<file path="src/rtl/bsg_link_pkg.sv">
// Shared types for the link credit sender: FSM state encoding and credit width helper.
// Latency: none (types and constant functions only).
// Backpressure: not applicable.
package bsg_link_pkg;

  // Sender control states; eError is terminal until reset.
  typedef enum logic [1:0] {
    eInit  = 2'd0,
    eRun   = 2'd1,
    eError = 2'd2
  } link_state_e;

  // Width that holds credit_max plus one full token return, so the
  // overflow check sees the true sum before any truncation.
  function automatic int credit_calc_width(input int credit_max, input int decimation);
    return $clog2(credit_max + decimation + 1);
  endfunction

endpackage

</file>
<file path="src/rtl/bsg_link_token_sync.sv">
// Two-flop synchronizer bringing the receiver's token toggle into core_clk_i.
// Latency: 2 cycles from a stable input to q_o.
// Backpressure: none; samples every cycle.
module bsg_link_token_sync (
  input  logic clk_i,
  input  logic reset_i,
  input  logic d_i,
  output logic q_o
);

  logic sync1_r;
  logic sync2_r;

  // Two back-to-back flops; both clear on reset so the history flop starts consistent.
  always_ff @(posedge clk_i or posedge reset_i) begin
    if (reset_i) begin
      sync1_r <= 1'b0;
      sync2_r <= 1'b0;
    end else begin
      sync1_r <= d_i;
      sync2_r <= sync1_r;
    end
  end

  assign q_o = sync2_r;

endmodule

</file>
<file path="src/rtl/bsg_link_credit_sender.sv">
// Credit-based sender: forwards core words to the link while credits remain, refilled by token toggles.
// Latency: 1 cycle from accepted core word to link_valid_o/link_data_o.
// Backpressure: core_ready_o drops at zero credits, in init and in error; link side has none.
module bsg_link_credit_sender
  import bsg_link_pkg::*;
#(
  parameter int width_p       = 64,
  parameter int credit_max_p  = 32,
  parameter int decimation_p  = 4,
  parameter int init_cycles_p = 4
) (
  input  logic                                core_clk_i,
  input  logic                                core_link_reset_i,
  input  logic [width_p-1:0]                  core_data_i,
  input  logic                                core_valid_i,
  output logic                                core_ready_o,
  input  logic                                token_i,
  output logic [width_p-1:0]                  link_data_o,
  output logic                                link_valid_o,
  output logic [$clog2(credit_max_p+1)-1:0]   credits_o,
  output logic                                credit_error_o
);

  localparam int cw_lp  = $clog2(credit_max_p + 1);
  localparam int ciw_lp = credit_calc_width(credit_max_p, decimation_p);
  localparam int icw_lp = (init_cycles_p > 1) ? $clog2(init_cycles_p) : 1;

  localparam logic [cw_lp-1:0]  credit_reset_lp = cw_lp'(credit_max_p);
  localparam logic [ciw_lp-1:0] credit_max_w_lp = ciw_lp'(credit_max_p);
  localparam logic [ciw_lp-1:0] decimation_w_lp = ciw_lp'(decimation_p);
  localparam logic [icw_lp-1:0] init_reset_lp   = icw_lp'(init_cycles_p - 1);

  link_state_e       state_r, state_n;
  logic [icw_lp-1:0] init_cnt_r, init_cnt_n;
  logic [cw_lp-1:0]  credits_r, credits_n;
  logic              error_r, error_n;
  logic              hist_r;
  logic              tok_sync;
  logic              tok_edge;
  logic              xfer;
  logic [ciw_lp-1:0] credit_sum;

  bsg_link_token_sync u_token_sync (
    .clk_i   (core_clk_i),
    .reset_i (core_link_reset_i),
    .d_i     (token_i),
    .q_o     (tok_sync)
  );

  // History follows the synchronized token every cycle, so edges seen in
  // eInit or eError are consumed without ever reaching the credit count.
  always_ff @(posedge core_clk_i or posedge core_link_reset_i) begin
    if (core_link_reset_i) hist_r <= 1'b0;
    else                   hist_r <= tok_sync;
  end

  assign tok_edge = tok_sync ^ hist_r;
  assign xfer     = core_valid_i & core_ready_o;

  // State register: FSM, init down-counter, credit count and sticky error.
  always_ff @(posedge core_clk_i or posedge core_link_reset_i) begin
    if (core_link_reset_i) begin
      state_r    <= eInit;
      init_cnt_r <= init_reset_lp;
      credits_r  <= credit_reset_lp;
      error_r    <= 1'b0;
    end else begin
      state_r    <= state_n;
      init_cnt_r <= init_cnt_n;
      credits_r  <= credits_n;
      error_r    <= error_n;
    end
  end

  // Next-state: init countdown, credit update in eRun with saturation into eError.
  always_comb begin
    state_n    = state_r;
    init_cnt_n = init_cnt_r;
    credits_n  = credits_r;
    error_n    = error_r;
    // xfer implies credits_r != 0, so the subtraction never wraps.
    credit_sum = ciw_lp'(credits_r)
               + (((state_r == eRun) && tok_edge) ? decimation_w_lp : '0)
               - ciw_lp'(xfer);
    case (state_r)
      eInit: begin
        if (init_cnt_r == '0) state_n = eRun;
        else                  init_cnt_n = init_cnt_r - 1'b1;
      end
      eRun: begin
        if (credit_sum > credit_max_w_lp) begin
          credits_n = credit_reset_lp;
          error_n   = 1'b1;
          state_n   = eError;
        end else begin
          credits_n = cw_lp'(credit_sum);
        end
      end
      eError: begin
        state_n = eError;
      end
      default: begin
        state_n = eError;
        error_n = 1'b1;
      end
    endcase
  end

  // Outputs: ready derives from registered state only, never from this cycle's token.
  always_comb begin
    core_ready_o   = (state_r == eRun) && (credits_r != '0);
    credits_o      = credits_r;
    credit_error_o = error_r;
  end

  // Link register: capture accepted word, pulse valid for one cycle, hold data otherwise.
  always_ff @(posedge core_clk_i or posedge core_link_reset_i) begin
    if (core_link_reset_i) begin
      link_valid_o <= 1'b0;
      link_data_o  <= '0;
    end else begin
      link_valid_o <= xfer;
      if (xfer) link_data_o <= core_data_i;
    end
  end

endmodule

</file>
<file path="config.mk">
export PLATFORM = asap7
export DESIGN_NAME = bsg_link_credit_sender
export DESIGN_NICKNAME = d
export VERILOG_FILES = /design/src/rtl/bsg_link_pkg.sv /design/src/rtl/bsg_link_token_sync.sv /design/src/rtl/bsg_link_credit_sender.sv
export SDC_FILE = /design/constraint.sdc
export NUM_CORES = 1
export LEC_CHECK = 0
export BUFFER_PORTS_ARGS = -buffer_cell BUFx2_ASAP7_75t_R
export CORE_MARGIN = 1.2
export CORE_UTILIZATION = 52
export CORNER = TC
export CTS_CLUSTER_DIAMETER = 8
export DETAILED_ROUTE_END_ITERATION = 12
export HOLD_SLACK_MARGIN = 6.0
export PLACE_DENSITY = 0.82
export SLEW_MARGIN = 10
export SYNTH_ARGS = -nofsm -noshare
export SYNTH_HDL_FRONTEND = slang
export SYNTH_HIERARCHICAL = 1
export SYNTH_MINIMUM_KEEP_SIZE = 0
export SYNTH_SLANG_ARGS = --single-unit
</file>
<file path="constraint.sdc">
# times in ps, capacitances in fF
create_clock -name core_clk_i -period 450 [get_ports core_clk_i]
set_clock_uncertainty 20 [all_clocks]
set_input_delay 22.5 -clock core_clk_i [delete_from_list [all_inputs] [get_ports core_clk_i]]
set_output_delay 22.5 -clock core_clk_i [all_outputs]
set_load 5 [all_outputs]
</file>
### Word level (Yosys, flattened, before mapping)

Index checks and enable logic that the tools add are counted.

| storage, ports and cells | value |
|---|---|
| flip-flop bits (word level) | 79 |
| input port bits | 68 |
| output and inout bits | 73 |
| logic and storage cells | 37 |

| cells by class | value |
|---|---|
| $add $sub $neg | 3 |
| order comparisons | 1 |
| equality and inequality tests | 4 |
| mux-type cells | 7 |
| bitwise logic cells | 4 |
| reduce and logical (&&, ||, !) cells | 9 |

Operators by type and width:

| cell | number |
|---|---|
| 6-bit by 3-bit adder with 6-bit output | 1 |
| 6-bit > comparator, second input constant | 1 |
| 6-bit two-way mux | 1 |
| 2-bit AND reduction | 3 |
| 6-bit nonzero test | 1 |
| 6-bit by 1-bit subtractor with 6-bit output | 1 |
| 2-bit zero test | 2 |
| 2-bit two-way mux | 2 |
| 2-bit inequality test, second input constant | 2 |
| 2-bit one-hot mux with 2 select lines | 1 |
| 3-bit two-way mux | 1 |
| 2-bit by 1-bit equality test with 1-bit output, second input constant | 1 |
| 2-bit equality test, second input constant | 1 |
| 1-bit logical AND | 2 |
| 1-bit inverter | 2 |
| 1-bit one-hot mux with 2 select lines | 1 |
| 2-bit OR reduction | 1 |
| 2-bit by 1-bit subtractor with 2-bit output, second input constant | 1 |
| 1-bit AND | 1 |
| 1-bit two-way mux | 1 |
| 1-bit XOR | 1 |

### Depth between registers and ports, before layout

Gate-level depths: netlist (run 1).

| depth | value |
|---|---|
| word-level depth | 8 |
| mapped depth | 9 |

### Hierarchy

Netlist (run 1), hierarchy kept.

Modules (own cells, without submodules):

| module | times used | cells an instance | area an instance (µm²) | sequential area each (µm²) |
|---|---|---|---|---|
| bsg_link_credit_sender | 1 | 363 | 54.106 | 29.189 |
| bsg_link_token_sync | 1 | 6 | 1.021 | 0.758 |

### Worst setup path after synthesis (run 1)

Ideal clock, no wire load.

| timing path | value |
|---|---|
| path kind | reg2reg |
| from | register credits_r[0] (netlist: credits_o[0]) |
| to | register state_r[1] |
| library setup time | 8.5 ps |
| arrival | 310.8 ps |
| required time | 421.5 ps |
| setup slack | 110.7 ps |
| cell stages (with the launch flop) | 8 |
| clock period less this slack | 339.3 ps |
| cell sequence | DFFASRHQNx1 > INVx2 > OR4x1 > BUFx3 > AO21x1 > OA211x2 > OR3x2 > OA211x2 |

| on the way | value |
|---|---|
| word-level cells in the longest chain between the ends | 7 |

Ends and longest elaborated chain:

| element | line | text |
|---|---|---|
| from (decl) | bsg_link_credit_sender.sv:35 | `logic [cw_lp-1:0] credits_r, credits_n;` |
| from (signal assigned) | bsg_link_credit_sender.sv:65 | `credits_r <= credit_reset_lp;` |
| from (signal assigned) | bsg_link_credit_sender.sv:70 | `credits_r <= credits_n;` |
| branches (longest 3 deep; another with 6-bit by 3-bit adder with 6-bit output) | -- |  |
| 6-bit by 1-bit subtractor with 6-bit output * | bsg_link_credit_sender.sv:84 | `- ciw_lp'(xfer);` |
| 6-bit > comparator * | bsg_link_credit_sender.sv:91 | `if (credit_sum > credit_max_w_lp) begin` |
| 2-bit inequality test (no source line) * | -- |  |
| 2-bit AND reduction (no source line) * | -- |  |
| to (signal assigned) | bsg_link_credit_sender.sv:63 | `state_r <= eInit;` |
| to (signal assigned) | bsg_link_credit_sender.sv:68 | `state_r <= state_n;` |
| to (decl) | bsg_link_credit_sender.sv:33 | `link_state_e state_r, state_n;` |

Every way passes the cells marked *.
A chain may end at the register's enable or synchronous reset.

### Final worst setup path (run 1)

| timing path | value |
|---|---|
| from | register credits_r[3] (netlist: credits_o[3]) |
| to | register link_data_o[30] |

| on the way | value |
|---|---|
| word-level cells in the longest chain between the ends | 3 |

Ends and longest elaborated chain:

| element | line | text |
|---|---|---|
| 6-bit nonzero test | bsg_link_credit_sender.sv:111 | `core_ready_o = (state_r == eRun) && (credits_r != '0);` |
| 1-bit logical AND | bsg_link_credit_sender.sv:111 |  |
| 1-bit AND | bsg_link_credit_sender.sv:58 | `assign xfer = core_valid_i & core_ready_o;` |
| to (signal assigned) | bsg_link_credit_sender.sv:123 | `if (xfer) link_data_o <= core_data_i;` |
| to (decl) | bsg_link_credit_sender.sv:18 | `output logic [width_p-1:0] link_data_o,` |

No other way between the ends.

==> flow_metrics.tcl, run 1 <==
set metrics [dict create \
    synth_async_sr_flop_share_pct 100 \
    ys.flop_type "DFFASRHQNx1" \
    hold_class "in2async" \
    hold_buffers 133 \
    synth_most_common_cell "DFFASRHQNx1" \
    slew_violations 0 \
    p_total_mw 1.08 \
    fin_crit_ps 427 \
    gp_congestion 0.543 \
    clk_latency_ps 66 \
    worstReg2RegEnd "link_data_o[30]" \
    h-tree-depth 3 \
    yosysWarnings 33 \
    netlist.top_cell.by_area "DFFASRHQNx1" \
    grt_use_total_pct 10.4 \
    totalWireLength_um 1570 \
    synthTopCellsByArea "DFFASRHQNx1 (54%), OA21x2 (12%), OR2x2 (10%)" \
    drive_above_1_share_pct 66.6 \
    io_pins 141 \
    cp.required_ps 478 \
    critPathMaxStageDelay_ps 91 \
    vias 5113 \
    path_class "reg2reg" \
    wl_m4_um 161 \
    grt_pass1_vias 4566 \
    multi_input_area_um2 20.0 \
    vias_per_cell 5.92 \
    r2r_start "credits_o[3]" \
    post_cts_resized 0 \
    reg2reg_slack_ps 23 \
    setup_tns_ps 0 \
    die_h_um 12.7 \
    synth_seq_cells 79 \
    cpMostUsedCell "NAND3x1" \
    fmax_mhz 2340 \
    ant_nets 0 \
    hpwl_um 891 \
    peakVddDrop_mv 5.62 \
    row_count 37 \
    synthDistinctLibCells 35 \
    synth.avg_cell_area_um2 0.149 \
    crit_chain "NAND3x1, OR4x1, NAND3x1, BUFx3, OR2x2, BUFx2, OA21x2" \
    p_per_area_mw_per_mm2 12500 \
    grt_pass1_wl_um 2180 \
    critPathSlowestCell "DFFASRHQNx1" \
    finalHoldViolCount 0 \
    worst_slew_pin_slew_ps 223 \
    cts.sinks 79 \
    die_w_um 12.7 \
    clockBufferDepth 2 \
    cts-root-buf "BUFx2" \
    crit_arrival_ps 455 \
    maxCapViolCount 0 \
    grt_max_degree 67 \
    clk_pin_slew_ps 39 \
    grt.overflow.total 0 \
    io_buffers 140 \
    rsz0062_at_grt "no" \
    reg2regPathDepth 7 \
    firstDrtPassIters 4 \
    area_delta_synth_final_pct 56.3 \
    antenna_cells 0 \
    initial_core_util_pct 54.1 \
    netlist.area_leader.share_pct 54.3 \
    status "completed" \
    seq_area_frac_synth_pct 54.3 \
    fin_nets 855 \
    synth_common_cells "DFFASRHQNx1 (79), INVx1 (76), OR2x2 (66), OA21x2 (64), BUFx2 (15)" \
    relSlewSlack_pct 30.3 \
    crit_fanout 64 \
    die_area_um2 161 \
    worst_setup_path_end_kind "flop" \
    p_leak_nw 71.1 \
    wl_per_cell_um 1.81 \
    fin_crit_sh_pct 94.9 \
    m3_length_um 841 \
    regArea_um2 29.9 \
    cts_setup_buffers 0 \
    syn_area_um2 55.1 \
    cp-start-kind "flop" \
    fillerInstances 363 \
    setup-violations-final 0 \
    coreArea_um2 102 \
    wl_m2_um 474 \
    numCtsBuffers 9 \
    cts_tree "built" \
    postSynthCellCount 369 \
    drc 0 \
    drt_first_iter_violations 143 \
]
==> sequential cells by signal, indices dropped and copies added, names as in the netlist <==
| name | flops |
|---|---|
| credit_error_o | 1 |
| credits_o | 6 |
| hist_r | 1 |
| init_cnt_r | 2 |
| link_data_o | 64 |
| link_valid_o | 1 |
| state_r | 2 |
| u_token_sync/q_o | 1 |
| u_token_sync/sync1_r | 1 |
==> worst max path at each step <==
stage / startpoint / to / slack (ps) / cells past startpoint
floorplan: core_link_reset_i / credits_o[5] / 110 / 1
global placement: credits_o[3] / link_data_o[33] / 70 / 6
detailed placement: credits_o[3] / link_data_o[24] / 63 / 6
CTS: credits_o[3] / link_data_o[49] / 36 / 7
global route: credits_o[3] / link_data_o[30] / 14 / 7
finish: credits_o[3] / link_data_o[30] / 23 / 7
==> worst max-delay path: cells and delay by family (launching register included) <==
kind / cells / cell delay (ps)
and+or+nand+nor: 4 / 163
AOI/OAI and AO/OA: 1 / 22
DFF: 1 / 90
buffers and inverters: 2 / 92
==> cell usage in the layout, fill, tap and decap left out, types with 2 or more instances in the layout <==
cell type    Yosys  final
OR2x2           66     66
INVx2            2      4
INVx4            0      2
TIEHIx1          2     79
OA31x2           2      2
BUFx2           15    353
BUFx3            1      3
XOR2x2           2      2
XNOR2x2          7      7
NAND3x1          2      2
AO22x1           4      4
AO21x1           2      2
INVx3            3      3
DFFASRHQNx1     79     79
NOR3x1           2      2
NAND2x1          4      4
OA21x2          64     64
AND2x2           7      7
OR3x1            5      5
OA211x2          3      3
BUFx8            0      2
OR4x1            2      2
BUFx10           0      2
AO31x2           3      3
AND3x1           2      2
OAI22x1          2      2
INVx1           76     74
==> logic make-up after synthesis <==
kind of cell | share of synthesized area (%)
compound gates | 17.0
xor+xnor | 2.62
buf+inv | 9.31
flops | 54.3
other cells | 0.159
simple gates | 16.6
==> cell type report <==
class	instances	area share, %
clock buffers	12	1.40
clock inverters	2	0.203
inverters	81	4.28
multi-input cells	189	23.2
flip-flops and latches	79	34.8
well taps	74	2.51
tie cells	79	4.01
repair buffers	348	29.7
==> report_power, final <==
| part | internal (mW) | switching, mW | total [mW] |
|---|---|---|---|
| logic | 0.241 | 0.339 | 0.580 |
| clock network | 0.0463 | 0.0696 | 0.116 |
| registers | 0.343 | 0.0408 | 0.384 |
| total | 0.631 | 0.450 | 1.08 |
==> per-layer routing <==
metal  up-vias  track usage [%]  part of all wire, %
M2        2696             21.0                   30
M5           0             5.13                  5.6
M4          89             2.75                   10
M3         437             21.9                   54
M1        1891                -                    -
M7           -                0                    0
M6           0                0                    0
==> stage by stage <==
step | hold WS (ps) | setup slack [ps] | instances | utilization, % | cell area, um^2
floorplan | -15.7 | 110 | 446 | - | 58.5
global placement | 6.48 | 70.4 | 646 | 68.5 | 69.9
detailed placement | 7.38 | 63.4 | 646 | 68.5 | 69.9
CTS | -37.3 | 35.9 | 793 | 79.4 | 81.0
global route | 6.89 | 13.7 | 864 | 84.5 | 86.1
finish | 12.9 | 22.9 | 864 | 84.5 | 86.1
(Power assumes the default switching activity.)
==> inputs of run 2 (changes only) <==
--- a/config.mk
+++ b/config.mk
@@ -5,15 +5,14 @@
 export SDC_FILE = /design/constraint.sdc
 export NUM_CORES = 1
 export LEC_CHECK = 0
-export BUFFER_PORTS_ARGS = -buffer_cell BUFx2_ASAP7_75t_R
 export CORE_MARGIN = 1.2
-export CORE_UTILIZATION = 52
+export CORE_UTILIZATION = 55
 export CORNER = TC
 export CTS_CLUSTER_DIAMETER = 8
 export DETAILED_ROUTE_END_ITERATION = 12
+export DONT_BUFFER_PORTS = 1
 export HOLD_SLACK_MARGIN = 6.0
-export PLACE_DENSITY = 0.82
-export SLEW_MARGIN = 10
+export PLACE_DENSITY = 0.73
 export SYNTH_ARGS = -nofsm -noshare
 export SYNTH_HDL_FRONTEND = slang
 export SYNTH_HIERARCHICAL = 1
==> flow_metrics.tcl, run 2 (same netlist as run 1, synthesis figures left out) <==
set metrics [dict create \
    startpoint "credits_o[2]" \
    initial_core_util_pct 57.1 \
    violations "hold timing" \
    vias_per_cell 5.96 \
    firstDrtPassIters 4 \
    h-tree-depth 3 \
    fin_crit_ps 412 \
    grt_pass1_wl_um 1790 \
    stdcell_count 751 \
    slew_violations 0 \
    reg2reg_slack_ps 38 \
    totalWireLength_um 1350 \
    path_class "reg2reg" \
    worst_slew_pin_slew_ps 215 \
    setup-violations-final 0 \
    cp.required_ps 476 \
    gp_congestion 0.524 \
    cts_tree "built" \
    hold_buffers 106 \
    antenna_cells 0 \
    design_area_um2 77.9 \
    place_area_um2 59.6 \
    p_total_mw 1.05 \
    status "finished with violations" \
    crit_fanout 36 \
    cts_setup_buffers 0 \
    maxCapViolCount 0 \
    io_buffers 0 \
    hold_path_depth 3 \
    relSlewSlack_pct 32.8 \
    hpwl_um 792 \
    area_delta_synth_final_pct 41.3 \
    worst_slack_ps 37.9 \
    m3_length_um 700 \
    die_h_um 12.4 \
    setup_tns_ps 0 \
    r2r_start "credits_o[2]" \
    wl_per_cell_um 1.80 \
    fin_crit_sh_pct 91.6 \
    crit_end "link_data_o[25]" \
    row_count 36 \
    wl_m2_um 397 \
    cts.sinks 79 \
    fmax_mhz 2430 \
    fin_nets 744 \
    numCtsBuffers 9 \
    fin_util_pct 80.7 \
    post_cts_resized 0 \
    ant_nets 0 \
    cp-start-kind "flop" \
    finalHoldViolCount 1 \
    worst_setup_path_end_kind "flop" \
    clk_pin_slew_ps 38 \
    p_per_area_mw_per_mm2 13500 \
    io_pins 141 \
    coreArea_um2 96.6 \
    drive_above_1_share_pct 61.1 \
    worstReg2RegEnd "link_data_o[25]" \
    drt_first_iter_violations 85 \
    dp_slack_ps 82.5 \
    max_flop_register "link_data_o" \
    hold_class "in2reg" \
    die_w_um 12.4 \
    crit_arrival_ps 438 \
    dpl.cell_count 505 \
    grt_use_total_pct 9.06 \
    final_common_cell "BUFx2" \
    rsz0062_at_grt "no" \
    largest_reg_flops 64 \
    grt.overflow.total 0 \
    cts-root-buf "BUFx2" \
    routed.top_layer "M5" \
    reg2regPathDepth 8 \
    die_area_um2 154 \
    grt_max_degree 48 \
    peakVddDrop_mv 5.60 \
    drc 0 \
    p_leak_nw 63.1 \
    grt_pass1_vias 3758 \
    clk_latency_ps 64 \
    final_cell_mix "BUFx2 (241), DFFASRHQNx1 (79), TIEHIx1 (79)" \
    clockBufferDepth 2 \
    vias 4473 \
    wl_m4_um 186 \
    timing.hold.ws_ps -34.9 \
]
==> run 2: how the worst min path moves through the flow <==
stage | end | start | slack, ps
6_report | u_token_sync/sync1_r | token_i | -35
5_1_grt | u_token_sync/sync1_r | token_i | -42
4_1_cts | u_token_sync/sync1_r | token_i | -71
3_5_place_dp | u_token_sync/q_o | core_link_reset_i | -15
3_3_place_gp | u_token_sync/sync1_r | core_link_reset_i | -15
2_1_floorplan | u_token_sync/q_o | core_link_reset_i | -16
==> run 2: where the power goes <==
part	total, mW	leakage, nW	internal, mW	switching, mW
combinational	0.549	46.9	0.223	0.326
sequential	0.386	14.6	0.344	0.0428
clock	0.115	1.65	0.0480	0.0669
==> run 2: per-layer routing <==
layer / track usage (%) / up-vias
M1: - / 1669
M2: 18.2 / 2364
M3: 18.4 / 356
M4: 4.69 / 84
M5: 3.27 / 0
M6: 0 / 0
M7: 0 / -
==> run 2: layout make-up <==
type	instances	area [um^2]
clock inverter	2	0.160
clock buffer	12	1.24
tap	72	2.10
tie	79	3.46
multi-input combinational	189	20.0
fill	421	18.7
sequential	79	29.9
inverter	81	3.69
timing repair buffer	237	17.4
==> run 2: critical path: stages (launching register included) <==
cell	delay (ps)
DFFASRHQNx1	97
NAND3x1	22
OR4x1	65
NAND3x1	34
BUFx3	50
OR2x2	36
BUFx2	18
OA21x2	21
BUFx2	18
==> inputs of run 3 (changes only) <==
--- a/config.mk
+++ b/config.mk
@@ -5,14 +5,16 @@
 export SDC_FILE = /design/constraint.sdc
 export NUM_CORES = 1
 export LEC_CHECK = 0
+export ABC_AREA = 1
 export CORE_MARGIN = 1.2
-export CORE_UTILIZATION = 55
+export CORE_UTILIZATION = 59
 export CORNER = TC
 export CTS_CLUSTER_DIAMETER = 8
+export CTS_CLUSTER_SIZE = 20
 export DETAILED_ROUTE_END_ITERATION = 12
 export DONT_BUFFER_PORTS = 1
 export HOLD_SLACK_MARGIN = 6.0
-export PLACE_DENSITY = 0.73
+export PLACE_DENSITY = 0.77
 export SYNTH_ARGS = -nofsm -noshare
 export SYNTH_HDL_FRONTEND = slang
 export SYNTH_HIERARCHICAL = 1
==> flow_metrics.tcl, run 3 <==
set metrics [dict create \
    status "finished with violations" \
    violations "hold timing" \
    synth.avg_cell_area_um2 0.140 \
    design_area_um2 78.0 \
    ys.flop_type "DFFASRHQNx1" \
    final_cell_mix "BUFx2 (249), INVx1 (82), DFFASRHQNx1 (79), TIEHIx1 (79)" \
    p_leak_nw 67.6 \
    finalHoldViolCount 14 \
    vias 4853 \
    relSlewSlack_pct 49.3 \
    synth_most_common_cell "INVx1" \
    antenna_cells 0 \
    firstDrtPassIters 4 \
    fmax_mhz 2400 \
    timing.hold.ws_ps -35.6 \
    post_cts_resized 0 \
    cts_tree "built" \
    clk_latency_ps 66 \
    clk_pin_slew_ps 39 \
    crit_family "buffers and inverters" \
    drive_above_1_share_pct 40.2 \
    cp.required_ps 478 \
    dp_slack_ps 67.2 \
    seq_area_frac_synth_pct 54.5 \
    io_pins 141 \
    peakVddDrop_mv 1.83 \
    p_per_area_mw_per_mm2 3300 \
    largest_reg_flops 64 \
    die_h_um 12.1 \
    fin_crit_sh_pct 92.7 \
    grt_pass1_wl_um 1950 \
    crit_fanout 58 \
    cts.sinks 79 \
    vias_per_cell 6.27 \
    grt.overflow.total 0 \
    cp-start-kind "flop" \
    setup_tns_ps 0 \
    hpwl_um 803 \
    fillerInstances 323 \
    grt_use_total_pct 10.2 \
    totalWireLength_um 1540 \
    worst_slack_ps 32.8 \
    syn_area_um2 55.0 \
    reg2reg_slack_ps 33 \
    synth_async_sr_flop_share_pct 100 \
    die_w_um 12.1 \
    crit_arrival_ps 445 \
    crit_chain "NOR2x2, INVx5, AOI21x1, NAND2x1, BUFx3, AO21x1, BUFx2" \
    cts_setup_buffers 0 \
    yosysWarnings 33 \
    die_area_um2 145 \
    gp_congestion 0.538 \
    maxCapViolCount 0 \
    ant_nets 0 \
    path_class "reg2reg" \
    critPathSlowestCell "DFFASRHQNx1" \
    fin_crit_ps 417 \
    fin_nets 768 \
    drt_first_iter_violations 100 \
    setup-violations-final 0 \
    numCtsBuffers 9 \
    netlist.area_leader.share_pct 54.5 \
    hold_class "in2reg" \
    final_common_cell "BUFx2" \
    reg2regPathDepth 7 \
    hold_path.startpoint "token_i" \
    initial_core_util_pct 60.9 \
    synthTopCellsByArea "DFFASRHQNx1 (54%), AND3x1 (11%), AO21x1 (11%)" \
    synthDistinctLibCells 23 \
    coreArea_um2 90.3 \
    clockBufferDepth 2 \
    h-tree-depth 3 \
    worstReg2RegEnd "link_data_o[53]" \
    worst_slew_pin_slew_ps 162 \
    critPathMaxStageDelay_ps 85 \
    drc 0 \
    rsz0062_at_grt "no" \
    netlist.top_cell.by_area "DFFASRHQNx1" \
    io_buffers 0 \
    hold_path_depth 3 \
    synth_seq_cells 79 \
    whs_endpoint "u_token_sync/sync1_r" \
    synth_common_cells "INVx1 (83), DFFASRHQNx1 (79), AND3x1 (66), AO21x1 (66), BUFx2 (23)" \
    grt_pass1_vias 3901 \
    cts-root-buf "BUFx2" \
    wl_per_cell_um 1.99 \
    slew_violations 0 \
    grt_max_degree 67 \
    p_total_mw 0.257 \
    path_buf_inv 3 \
    postSynthCellCount 392 \
    r2r_start "state_r[0]" \
    area_delta_synth_final_pct 41.9 \
    row_count 35 \
    worst_setup_path_end_kind "flop" \
    max_flop_register "link_data_o" \
    place_area_um2 59.1 \
]
run 3: cell type report:
type	instances	area, um^2	share of cell area (%)
inverters	90	4.16	5.33
well taps	70	2.04	2.62
clock inverters	4	0.554	0.711
repair buffers	243	17.8	22.8
tie cells	79	3.46	4.43
clock buffers	11	0.933	1.20
multi-input cells	198	19.1	24.5
flip-flops and latches	79	29.9	38.4
run 3: worst max-delay path by stage:
stage                          start         endpoint  slack (ps)  cells past startpoint
after CTS                 state_r[0]  link_data_o[62]          53                      7
after detailed placement  state_r[0]   credit_error_o          67                     10
after global placement    state_r[0]  link_data_o[59]          78                      6
final                     state_r[0]  link_data_o[53]          33                      7
after floorplan           state_r[0]   credit_error_o          92                     10
after global routing      state_r[0]  link_data_o[53]          19                      7
run 3: worst min-delay path: cells and delay by family:
kind | cells | cell delay (ps)
buffers and inverters | 3 | 49
run 3: through the flow:
stage | instances | utilization, %
2_1_floorplan | 469 | -
3_3_place_gp | 520 | 65.4
3_5_place_dp | 520 | 65.4
4_1_cts | 644 | 75.8
5_1_grt | 774 | 86.3
6_report | 774 | 86.3
run 3: layer usage:
metal	track usage [%]	wire length [um]	share of wire (%)
M2	20.7	433	28
M3	20.4	807	52
M4	4.46	220	14
M5	4.77	80	5.2
M6	0	0	0
M7	0	0	0
run 3: cells by family after synthesis:
logic type             Yosys count  share of synthesized area (%)
buffers and inverters          113                           10.6
AND/OR/NAND/NOR                100                           16.6
AO/OA/AOI/OAI                   89                           15.5
flip-flops                      79                           54.5
XOR/XNOR                         9                           2.65
other                            2                          0.159
run 3: repair_timing:
item / CTS / global route
setup endpoints to repair: 0 / 0
hold buffers: 109 / 130
endpoints found under the hold margin: 107 / 72
run 3: power breakdown:
| part | total, mW | switching (mW) | internal (mW) |
|---|---|---|---|
| registers | 0.117 | 0.000335 | 0.117 |
| logic | 0.0308 | 0.0173 | 0.0134 |
| clock network | 0.109 | 0.0727 | 0.0361 |
